### src/rtl/mem_access_seq.sv
`default_nettype none
// mem_access_seq: splits one vector load/store into LANES consecutive word accesses on
// the MEM-stage data port and returns one response per request. Rev 1.0
module mem_access_seq #(
    parameter int LANES = 4,
    parameter int AW    = 32,
    parameter int DW    = 32
) (
    input  logic                clk,
    input  logic                rst,
    input  logic                req_valid,
    output logic                req_ready,
    input  logic                req_write,
    input  logic [AW-1:0]       req_base,
    input  logic [LANES*DW-1:0] req_wdata,
    output logic                mem_sel,
    output logic                mem_we,
    output logic [AW-1:0]       mem_addr,
    output logic [DW-1:0]       mem_wdata,
    input  logic [DW-1:0]       mem_rdata,
    output logic                rsp_valid,
    input  logic                rsp_ready,
    output logic                rsp_write,
    output logic [LANES*DW-1:0] rsp_rdata
);

    localparam int KW = (LANES > 1) ? $clog2(LANES) : 1;
    localparam logic [KW-1:0] LAST = KW'(LANES - 1);

    typedef enum logic [1:0] {
        S_IDLE  = 2'd0,
        S_ISSUE = 2'd1,
        S_DRAIN = 2'd2,
        S_RESP  = 2'd3
    } state_t;

    state_t                state;
    logic [KW-1:0]         k;
    logic [AW-1:0]         base;
    logic                  wr;
    logic [LANES*DW-1:0]   wbuf;
    logic [KW-1:0]         k_next;
    logic [KW-1:0]         cap_idx;

    assign k_next    = k + KW'(1);
    // Load data trails its address by one cycle, so the word arriving now belongs to lane k-1.
    assign cap_idx   = k - KW'(1);
    assign req_ready = (state == S_IDLE) && !rst;

    always_ff @(posedge clk) begin
        if (rst) begin
            state     <= S_IDLE;
            k         <= '0;
            base      <= '0;
            wr        <= 1'b0;
            wbuf      <= '0;
            mem_sel   <= 1'b0;
            mem_we    <= 1'b0;
            mem_addr  <= '0;
            mem_wdata <= '0;
            rsp_valid <= 1'b0;
            rsp_write <= 1'b0;
            rsp_rdata <= '0;
        end else begin
            case (state)
                S_IDLE: begin
                    if (req_valid) begin
                        state     <= S_ISSUE;
                        k         <= '0;
                        base      <= req_base;
                        wr        <= req_write;
                        wbuf      <= req_wdata;
                        rsp_rdata <= '0;
                        mem_sel   <= 1'b1;
                        mem_we    <= req_write;
                        mem_addr  <= req_base;
                        mem_wdata <= req_write ? req_wdata[DW-1:0] : '0;
                    end
                end
                S_ISSUE: begin
                    if (!wr && (k != '0)) begin
                        rsp_rdata[cap_idx*DW +: DW] <= mem_rdata;
                    end
                    if (k == LAST) begin
                        mem_sel   <= 1'b0;
                        mem_we    <= 1'b0;
                        mem_addr  <= '0;
                        mem_wdata <= '0;
                        if (wr) begin
                            state     <= S_RESP;
                            rsp_valid <= 1'b1;
                            rsp_write <= 1'b1;
                        end else begin
                            state <= S_DRAIN;
                        end
                    end else begin
                        k         <= k_next;
                        mem_addr  <= base + AW'(k_next);
                        mem_wdata <= wr ? wbuf[k_next*DW +: DW] : '0;
                    end
                end
                S_DRAIN: begin
                    rsp_rdata[LAST*DW +: DW] <= mem_rdata;
                    state     <= S_RESP;
                    rsp_valid <= 1'b1;
                    rsp_write <= wr;
                end
                S_RESP: begin
                    if (rsp_ready) begin
                        state     <= S_IDLE;
                        rsp_valid <= 1'b0;
                        rsp_write <= 1'b0;
                    end
                end
                default: state <= S_IDLE;
            endcase
        end
    end

endmodule
`default_nettype wire

### config.mk
export PLATFORM = ihp-sg13g2
export DESIGN_NAME = mem_access_seq
export DESIGN_NICKNAME = d
export VERILOG_FILES = /design/src/rtl/mem_access_seq.sv
export SDC_FILE = /design/constraint.sdc
export NUM_CORES = 1
export LEC_CHECK = 0
export ABC_AREA = 1
export BUFFER_PORTS_ARGS = -buffer_cell sg13g2_buf_2
export CAP_MARGIN = 20
export CELL_PAD_IN_SITES_DETAIL_PLACEMENT = 1
export CELL_PAD_IN_SITES_GLOBAL_PLACEMENT = 1
export CORE_ASPECT_RATIO = 0.5
export CORE_MARGIN = 24
export CORE_UTILIZATION = 45
export CTS_CLUSTER_DIAMETER = 200
export CTS_CLUSTER_SIZE = 7
export DETAILED_ROUTE_END_ITERATION = 10
export GPL_TIMING_DRIVEN = 0
export HOLD_SLACK_MARGIN = 0.08
export PLACE_DENSITY_LB_ADDON = 0.1
export SYNTH_ARGS = -nofsm -noshare
export SYNTH_HDL_FRONTEND = slang
export SYNTH_SLANG_ARGS = --single-unit
export TNS_END_PERCENT = 50
### constraint.sdc
create_clock -name clk -period 5.3 [get_ports clk]
set_input_delay 0 -clock clk [delete_from_list [all_inputs] [get_ports clk]]
set_output_delay 0 -clock clk [all_outputs]
set_load 0.01 [all_outputs]
# == Yosys cells after proc, flatten, opt, wreduce, memory -nomap -nowiden ==
# Index checks and enable logic that the tools add are counted.
# op_classes
n_reduce_logical,17
div_mod_pow,0
order_cmp,0
shifts,3
multipliers,0
n_mux,31
add_sub_neg,4
eq_ne,10
bitwise,0
# op_table
operator,count
2-to-1 mux 128 bit,2
2-to-1 mux 32 bit,6
case mux 96 bit (2 select lines),1
bitwise mux 128 bit,1
case mux 32 bit (2 select lines),2
variable shift 32 x 34 -> 128 bit (first input constant),1
indexed part select 128 x 8 -> 32 bit,1
indexed part select 32 x 34 -> 128 bit,1
case mux 32 bit (3 select lines),1
negation 7 -> 34 bit,1
adder 32 x 2 -> 32 bit,1
AND reduction 3 bit,5
inequality test 2 bit (second input constant),6
2-to-1 mux 2 bit,5
case mux 2 bit (4 select lines),1
2-to-1 mux 1 bit,7
equality test 2 bit (second input constant),3
case mux 1 bit (3 select lines),2
nonzero test 3 bit,2
case mux 1 bit (2 select lines),2
case mux 2 bit (2 select lines),1
AND reduction 2 bit,2
AND reduction 4 bit,1
nonzero test 2 bit,2
other kinds (6),8
# word_totals
latchBits,0
in_bits,197
mem_bits_rw,0
mem_count,0
ff_bits,361
out_inout_bits,197
rom_bits,0
wordCells,78

# == Depth between registers and ports, before layout ==
# Gate-level depths: netlist (run 1).
# depth
depth_word,6
mapped_depth,18
depth_no_buf,16

# == Worst setup path before layout (run 1) ==
# OpenSTA, ideal clock, no wires.
# synth_path
path_kind,reg2reg
startpoint,register k[0]
endpoint,register mem_addr[29]
t_required_ns,5.178
path_slack_ns,2.980
path_stages_with_launch,19
arrival_time_ns,2.198
setup_ns,0.122
n_path_buf,2
period_less_slack_ns,2.320
cell_sequence,dfrbpq_1 -> buf_16 -> xnor2_1 -> nand2_1 -> a21oi_2 -> nor3_2 -> nand4_1 -> nor3_2 -> nand4_1 -> nor3_2 -> nand4_1 -> nor3_2 -> nand4_1 -> buf_4 -> nor3_2 -> nand3_1 -> nand2_1 -> nand3_1 -> a21oi_2
# synth_between
elab_chain_len,4
word_cells_on_any_way,5
cone_classes,2 x add/sub; 1 x eq/ne; 2 x mux
# synth_lines
item,line_no,text
"start, declared",38,logic [KW-1:0] k;
"start signal, assigned",97,k <= k_next;
adder 2 x 1 -> 2 bit,45,assign k_next = k + KW'(1);
adder 32 x 2 -> 32 bit,98,mem_addr <= base + AW'(k_next);
2-to-1 mux 32 bit (*),84,if (k == LAST) begin
case mux 32 bit (2 select lines) (*),65,case (state)
"end signal, assigned",76,mem_addr <= req_base;
"end signal, assigned",98,
"end, declared",18,"output logic [AW-1:0] mem_addr,"
# Every way passes the cells marked *; elsewhere a longest branch is shown, timed or not.
# A chain may end at the register's enable or synchronous reset.

# == Final worst setup path (run 1) ==
# Same ends and word-level chain as after synthesis.

==> impl_metrics.csv, run 1 <==
group,metric,value,unit
status,outcome,"finished, final reports clean",
finish,final_util,67.8,%
sta,fin_skew,0.00830,ns
global_route,grt_pass1_vias,17300,
synth,ys_seq_area_share,58.0,%
synth,synth.distinct_cells,22,
drt,routed-via-count,17000,
finish,fillers,3945,
finish,synthToLayoutAreaGrowth,45.8,%
worst_setup_path,worstSetupStartpoint,"k[0]",
place,pre_cts_slack,2.02,ns
floorplan,ios,394,
synth,syn_area,27800,um^2
drt,wl,101000,um
power,p_leak,1170,nW
place,hpwl,71000,um
synth,synth_comb_area_leader,"compound AO/OA/AOI/OAI gates",
global_route,grt_pass1_wl,146000,um
synth,synth.top_cell.area_share,58.0,%
worst_setup_path,worstPathRequired,5.46,ns
clocking,clock_latency,0.28,ns
drt,remaining_drc_errors,0,
floorplan,placementRows,45,
drt,drt_iter0_markers,1155,
synth,synth_compound_area_share,21.6,%
finish,fin_cells,2865,
synth,synth_xor_area_share,0.104,%
drt,wire_per_inst,35.4,um
drt,viasPerCell,5.95,
place,dp_cells,2610,
synth,avgSynthCellArea,15.8,um^2
worst_setup_path,r2r-end,"mem_addr[29]",
floorplan,n_tap_cell,0,
clocking,cts_max_level,3,
floorplan,start_util,46.5,%
sta,rsz0062_at_grt,"false",
synth,ys_ff_latch,329,
power,total_power,7.70,mW
worst_setup_path,worstReg2RegStart,"k[0]",
sta,fin_crit_sh,62.0,%
floorplan,die_h,224,um
global_route,antenna_found_initial,0,
synth,synth-simple-area-share,12.3,%
floorplan,die_area,89400,um^2
sta,holdWs,0.267,ns
sta,timing.final.ws_setup,2.02,ns
worst_hold_path,hold_path_startpoint,"req_wdata[48]",
global_route,grt_max_degree,9,
power,powerDensity,190,nW/um^2
synth,netlist_instances,1757,
clocking,clock_path_buffers,3,
drt,drt-pass1-iter-count,5,
clocking,cts_setup_buffers,0,
worst_setup_path,endpoint,"mem_addr[29]",
synth,yosys.area.top_type,"dfrbpq_1",
floorplan,coreArea,59800,um^2
synth,yosysWarnings,1,
sta,final_hold_viol_count,0,
worst_hold_path,hp-class,"input port to register",
global_route,grt.total_usage,14.3,%
finish,diodes,0,
place,dpl_cell_area,34700,um^2
clocking,path_clk_slew,0.03,ns
clocking,clockRootBuffer,"buf_16",
place,io_buffer_count,392,
sta,setup_viol,0,
sta,clock.fmax,0.304,GHz
worst_setup_path,worstSetupStartpointType,"register",
place,gp_congestion,0.541,
finish,nets,3063,
global_route,grt-ovfl-total,0,
finish,seq_area,16100,um^2
sta,maxSlewHeadroom,80.7,%
worst_setup_path,rr_worst_depth,19,
finish,stdcell_area,40500,um^2
worst_setup_path,worstSetupPathType,"register to register",
synth,synth_flop_cell,"dfrbpq_1",
clocking,cts_buffers,56,
finish,multi_input_area,9460,um^2
worst_setup_path,ff2ff_setup_slack,2.02,ns
power,peakVddDrop,5.09,mV
sta,tightest_slew,0.483,ns
clocking,cts_tree,"done",
sta,final.min_clock_period,3.28,ns
synth,muxShareOfSynthArea,0,%
sta,setup_tns,0,ns
worst_setup_path,crit_path_end_kind,"register",
sta,drv_fanout,0,
finish,drive_gt1_share,16.2,%
drt,drtAntennaViolNets,0,
worst_setup_path,cp_data_arrival_time,3.44,ns
floorplan,fp.dieW,399,um
synth,synth_area_leaders,"dfrbpq_1 (58%), a21oi_1 (11%), o21ai_1 (8.0%)",
sta,final-max-slew-violation-count,0,
clocking,clock-sinks,329,
worst_setup_path,cp_max_fo,8,
flow_run,drv_cap,0,
==> area by class of cell <==
class                   instances  share of cell area (%)
flip-flops and latches        329                    39.8
multi-input cells            1084                    23.3
repair buffers                723                    19.1
clock buffers                  57                    6.38
tie cells                     329                    5.89
plain buffers                 140                    2.74
inverters                     203                    2.73
==> cell families after synthesis <==
kind of cell,after synthesis
compound gates,651
simple gates,431
buf+inv,343
flops,329
xor+xnor,2
other cells,1
==> synthesized netlist by cell type, types with 3 or more instances <==
library cell / n
a21oi_1: 352
a21oi_2: 3
a22oi_1: 49
buf_1: 135
dfrbpq_1: 329
inv_1: 203
nand2_1: 228
nand3_1: 91
nand4_1: 7
nor2_1: 74
nor2b_1: 20
nor3_2: 5
o21ai_1: 246
==> what timing repair did <==
item	CTS	global route
hold endpoints to repair	324	0
resized for setup	0	0
hold buffers	198	0
==> how the worst min path moves through the flow <==
stage | slack [ns] | to | cells after the start
floorplan | 0.1 | wbuf[32] | 2
global placement | 0.16 | wbuf[53] | 3
detailed placement | 0.17 | wbuf[80] | 3
CTS | 0.21 | wbuf[50] | 4
global route | 0.24 | wbuf[118] | 4
finish | 0.27 | wbuf[48] | 4
==> layer usage <==
metal / vias to the layer above / GRT usage (%) / routed length, um
Metal3: 727 / 18.6 / 36600
Metal2: 8273 / 39.4 / 57500
Metal5: - / 0 / 45
Metal4: 10 / 1.68 / 7160
Metal1: 8032 / - / -
==> report_power, final <==
part | internal (mW) | switching (mW)
clock network | 1.56 | 0.835
registers | 3.83 | 0.128
logic | 0.466 | 0.883
==> cell usage in the layout, fill, tap and decap left out <==
master / synthesis / routed
nor3_2: 5 / 5
inv_1: 203 / 203
nor2_2: 2 / 2
buf_4: 2 / 2
buf_16: 2 / 59
nor2_1: 74 / 74
nor2b_1: 20 / 20
xnor2_1: 2 / 2
tiehi: 1 / 329
dlygate4sd3_1: 0 / 198
nand3_1: 91 / 91
buf_2: 1 / 393
nand2_1: 228 / 228
a22oi_1: 49 / 49
nand4_1: 7 / 7
nand2b_1: 2 / 2
o21ai_1: 246 / 246
dfrbpq_1: 329 / 329
a21oi_2: 3 / 3
buf_1: 135 / 268
a21o_1: 1 / 1
nor3_1: 2 / 2
a21oi_1: 352 / 352
==> state kept, by name (all words and copies together), names as in the netlist <==
name,flops
rsp_write,1
state,2
k,2
wr,1
mem_addr,32
base,32
mem_we,1
mem_wdata,32
wbuf,96
rsp_rdata,128
rsp_valid,1
mem_sel,1
==> worst max-delay path, cell delays in order, from the launching register on <==
cell,delay (ns)
dfrbpq_1,0.21
buf_16,0.09
buf_1,0.20
xnor2_1,0.15
nand2_1,0.08
a21oi_2,0.09
nor3_2,0.11
nand4_1,0.28
nor3_2,0.17
nand4_1,0.30
nor3_2,0.16
nand4_1,0.27
nor3_2,0.22
nand4_1,0.14
buf_4,0.13
nor3_2,0.17
nand3_1,0.15
nand2_1,0.06
nand3_1,0.09
a21oi_2,0.09
(Power assumes the default switching activity.)
==> run 2: changes to the inputs <==
--- a/config.mk
+++ b/config.mk
@@ -12,7 +12,7 @@
 export CELL_PAD_IN_SITES_GLOBAL_PLACEMENT = 1
 export CORE_ASPECT_RATIO = 0.5
 export CORE_MARGIN = 24
-export CORE_UTILIZATION = 45
+export CORE_UTILIZATION = 42
 export CTS_CLUSTER_DIAMETER = 200
 export CTS_CLUSTER_SIZE = 7
 export DETAILED_ROUTE_END_ITERATION = 10
==> constraint.sdc (replaced) <==
create_clock -name clk -period 3.3 [get_ports clk]
set_input_delay 0 -clock clk [delete_from_list [all_inputs] [get_ports clk]]
set_output_delay 0 -clock clk [all_outputs]
set_load 0.01 [all_outputs]
==> run 2 against run 1 <==
Against the previous run: cell area is essentially flat; total power increased by 60%; critical path depth grew 2; first-iteration DRC count decreased by 16%; sequential share of layout area hardly changed.
==> impl_metrics.csv, run 2 (synthesis gave the netlist of run 1 again) <==
group,metric,value,unit
sta,fin_skew,0.00913,ns
worst_hold_path,hold_path_end,"wbuf[79]",
finish,synthToLayoutAreaGrowth,45.9,%
finish,seq_area,16100,um^2
sta,final.min_clock_period,3.04,ns
status,outcome,"finished, final reports clean",
global_route,grt_pass1_vias,17000,
clocking,clockRootBuffer,"buf_16",
worst_setup_path,worstSetupPathType,"register to register",
worst_hold_path,hold_path_depth,4,
worst_setup_path,worstSetupStartpointType,"register",
clocking,clock-sinks,329,
finish,layout_common_cells,"buf_2 (395), a21oi_1 (352), dfrbpq_1 (329), tiehi (329), buf_1 (270)",
floorplan,placementRows,47,
clocking,cts_max_level,3,
worst_setup_path,worstReg2RegStart,"k[0]",
drt,drt_iter0_markers,969,
finish,multi_input_area,9460,um^2
global_route,grt-ovfl-total,0,
place,io_buffer_count,392,
worst_setup_path,cp_data_arrival_time,3.20,ns
place,hpwl,71700,um
worst_setup_path,worstPathRequired,3.45,ns
sta,clock.fmax,0.329,GHz
floorplan,n_tap_cell,0,
sta,timing.final.ws_setup,0.256,ns
drt,drtAntennaViolNets,0,
finish,stdcell_area,40500,um^2
worst_hold_path,hp-class,"input port to register",
floorplan,fp.dieW,412,um
sta,setup_viol,0,
place,pre_cts_slack,0.0507,ns
global_route,antenna_found_initial,0,
drt,routed-via-count,16300,
finish,largest_reg_flops,128,
floorplan,die_area,94700,um^2
global_route,grt.total_usage,12.9,%
clocking,clock_latency,0.29,ns
clocking,cts_tree,"done",
power,peakVddDrop,6.16,mV
sta,setup_tns,0,ns
worst_setup_path,ff2ff_setup_slack,0.26,ns
worst_setup_path,r2r-end,"mem_addr[29]",
power,p_leak,1470,nW
floorplan,die_h,230,um
sta,final-max-slew-violation-count,0,
floorplan,start_util,43.1,%
drt,wire_per_inst,33.7,um
power,total_power,12.3,mW
sta,maxSlewHeadroom,83.9,%
finish,drive_gt1_share,16.3,%
flow_run,drv_cap,0,
place,dpl_cell_area,34700,um^2
sta,fin_crit_sh,92.2,%
sta,rsz0062_at_grt,"false",
drt,viasPerCell,5.69,
worst_setup_path,cp_max_fo,8,
finish,top_register,"rsp_rdata",
finish,nets,3067,
sta,final_hold_viol_count,0,
drt,remaining_drc_errors,0,
sta,tightest_slew,0.403,ns
finish,diodes,0,
sta,drv_fanout,0,
global_route,grt_pass1_wl,139000,um
power,powerDensity,304,nW/um^2
finish,fillers,4404,
worst_setup_path,crit_path_end_kind,"register",
finish,final_common_cell,"buf_2",
sta,holdWs,0.262,ns
drt,drt-pass1-iter-count,4,
floorplan,ios,394,
clocking,clock_path_buffers,3,
clocking,cts_buffers,56,
worst_hold_path,hold_path_startpoint,"req_wdata[79]",
place,gp_congestion,0.530,
drt,wl,96800,um
floorplan,coreArea,64600,um^2
global_route,grt_max_degree,9,
worst_setup_path,rr_worst_depth,21,
clocking,path_clk_slew,0.02,ns
finish,top_regs,"rsp_rdata x128, wbuf x96",
run 2: cell types whose count changed in the layout (fill, tap and decap cells not counted), sizes merged:
cell         before  now
buf             722  727
dlygate4sd3     198  197
run 2: how the worst max path moves through the flow:
stage / start / to / slack, ns / cells after the start
after floorplan: k[0] / mem_addr[29] / 0.98 / 18
after global placement: k[0] / mem_addr[29] / 0.38 / 18
after detailed placement: k[0] / mem_addr[29] / 0.05 / 19
after CTS: k[0] / mem_addr[29] / 0.14 / 20
after global routing: k[0] / mem_addr[29] / 0.03 / 21
final: k[0] / mem_addr[29] / 0.26 / 21
run 2: area by class of cell:
type / instances / area share, %
inverter: 203 / 2.73
clock buffer: 57 / 6.38
buffer: 140 / 2.73
tie: 329 / 5.89
timing repair buffer: 727 / 19.2
multi-input combinational: 1084 / 23.3
sequential: 329 / 39.7
run 2: what timing repair did:
item / CTS / global route
setup buffers: 2 / 3
resized for setup: 0 / 1
endpoints found under the setup margin: 1 / 5
hold endpoints to repair: 324 / 0
hold buffers: 197 / 0
pin swaps: 1 / 3
run 2: worst max-delay path, cell delays in order, from the launching register on:
cell	delay, ns
dfrbpq_1	0.21
buf_16	0.09
buf_2	0.14
xnor2_1	0.13
nand2_1	0.09
a21oi_2	0.10
nor3_2	0.11
nand4_1	0.14
buf_4	0.12
nor3_2	0.11
nand4_1	0.13
buf_2	0.12
nor3_2	0.09
nand4_1	0.24
nor3_2	0.24
nand4_1	0.15
buf_4	0.13
nor3_2	0.18
nand3_1	0.15
nand2_1	0.06
nand3_1	0.12
a21oi_2	0.09
run 2: metal layers:
metal   global-route usage (%)  up-vias  wire length (um)
Metal5                       0        -                 0
Metal4                   0.614        0              3940
Metal3                    17.2      447             35500
Metal2                    36.3     7830             57300
Metal1                       -     8046                 -
run 2: power breakdown:
| part | total, mW | internal (mW) | switching [mW] |
|---|---|---|---|
| logic | 2.13 | 0.748 | 1.38 |
| registers | 6.34 | 6.14 | 0.199 |
| clock network | 3.84 | 2.51 | 1.32 |
run 2: per-stage QoR:
stage,utilization [%],instances
after floorplan,-,2085
after global placement,52.3,2477
after detailed placement,53.8,2610
after CTS,62.8,2866
after global routing,62.8,2869
final,62.8,2869
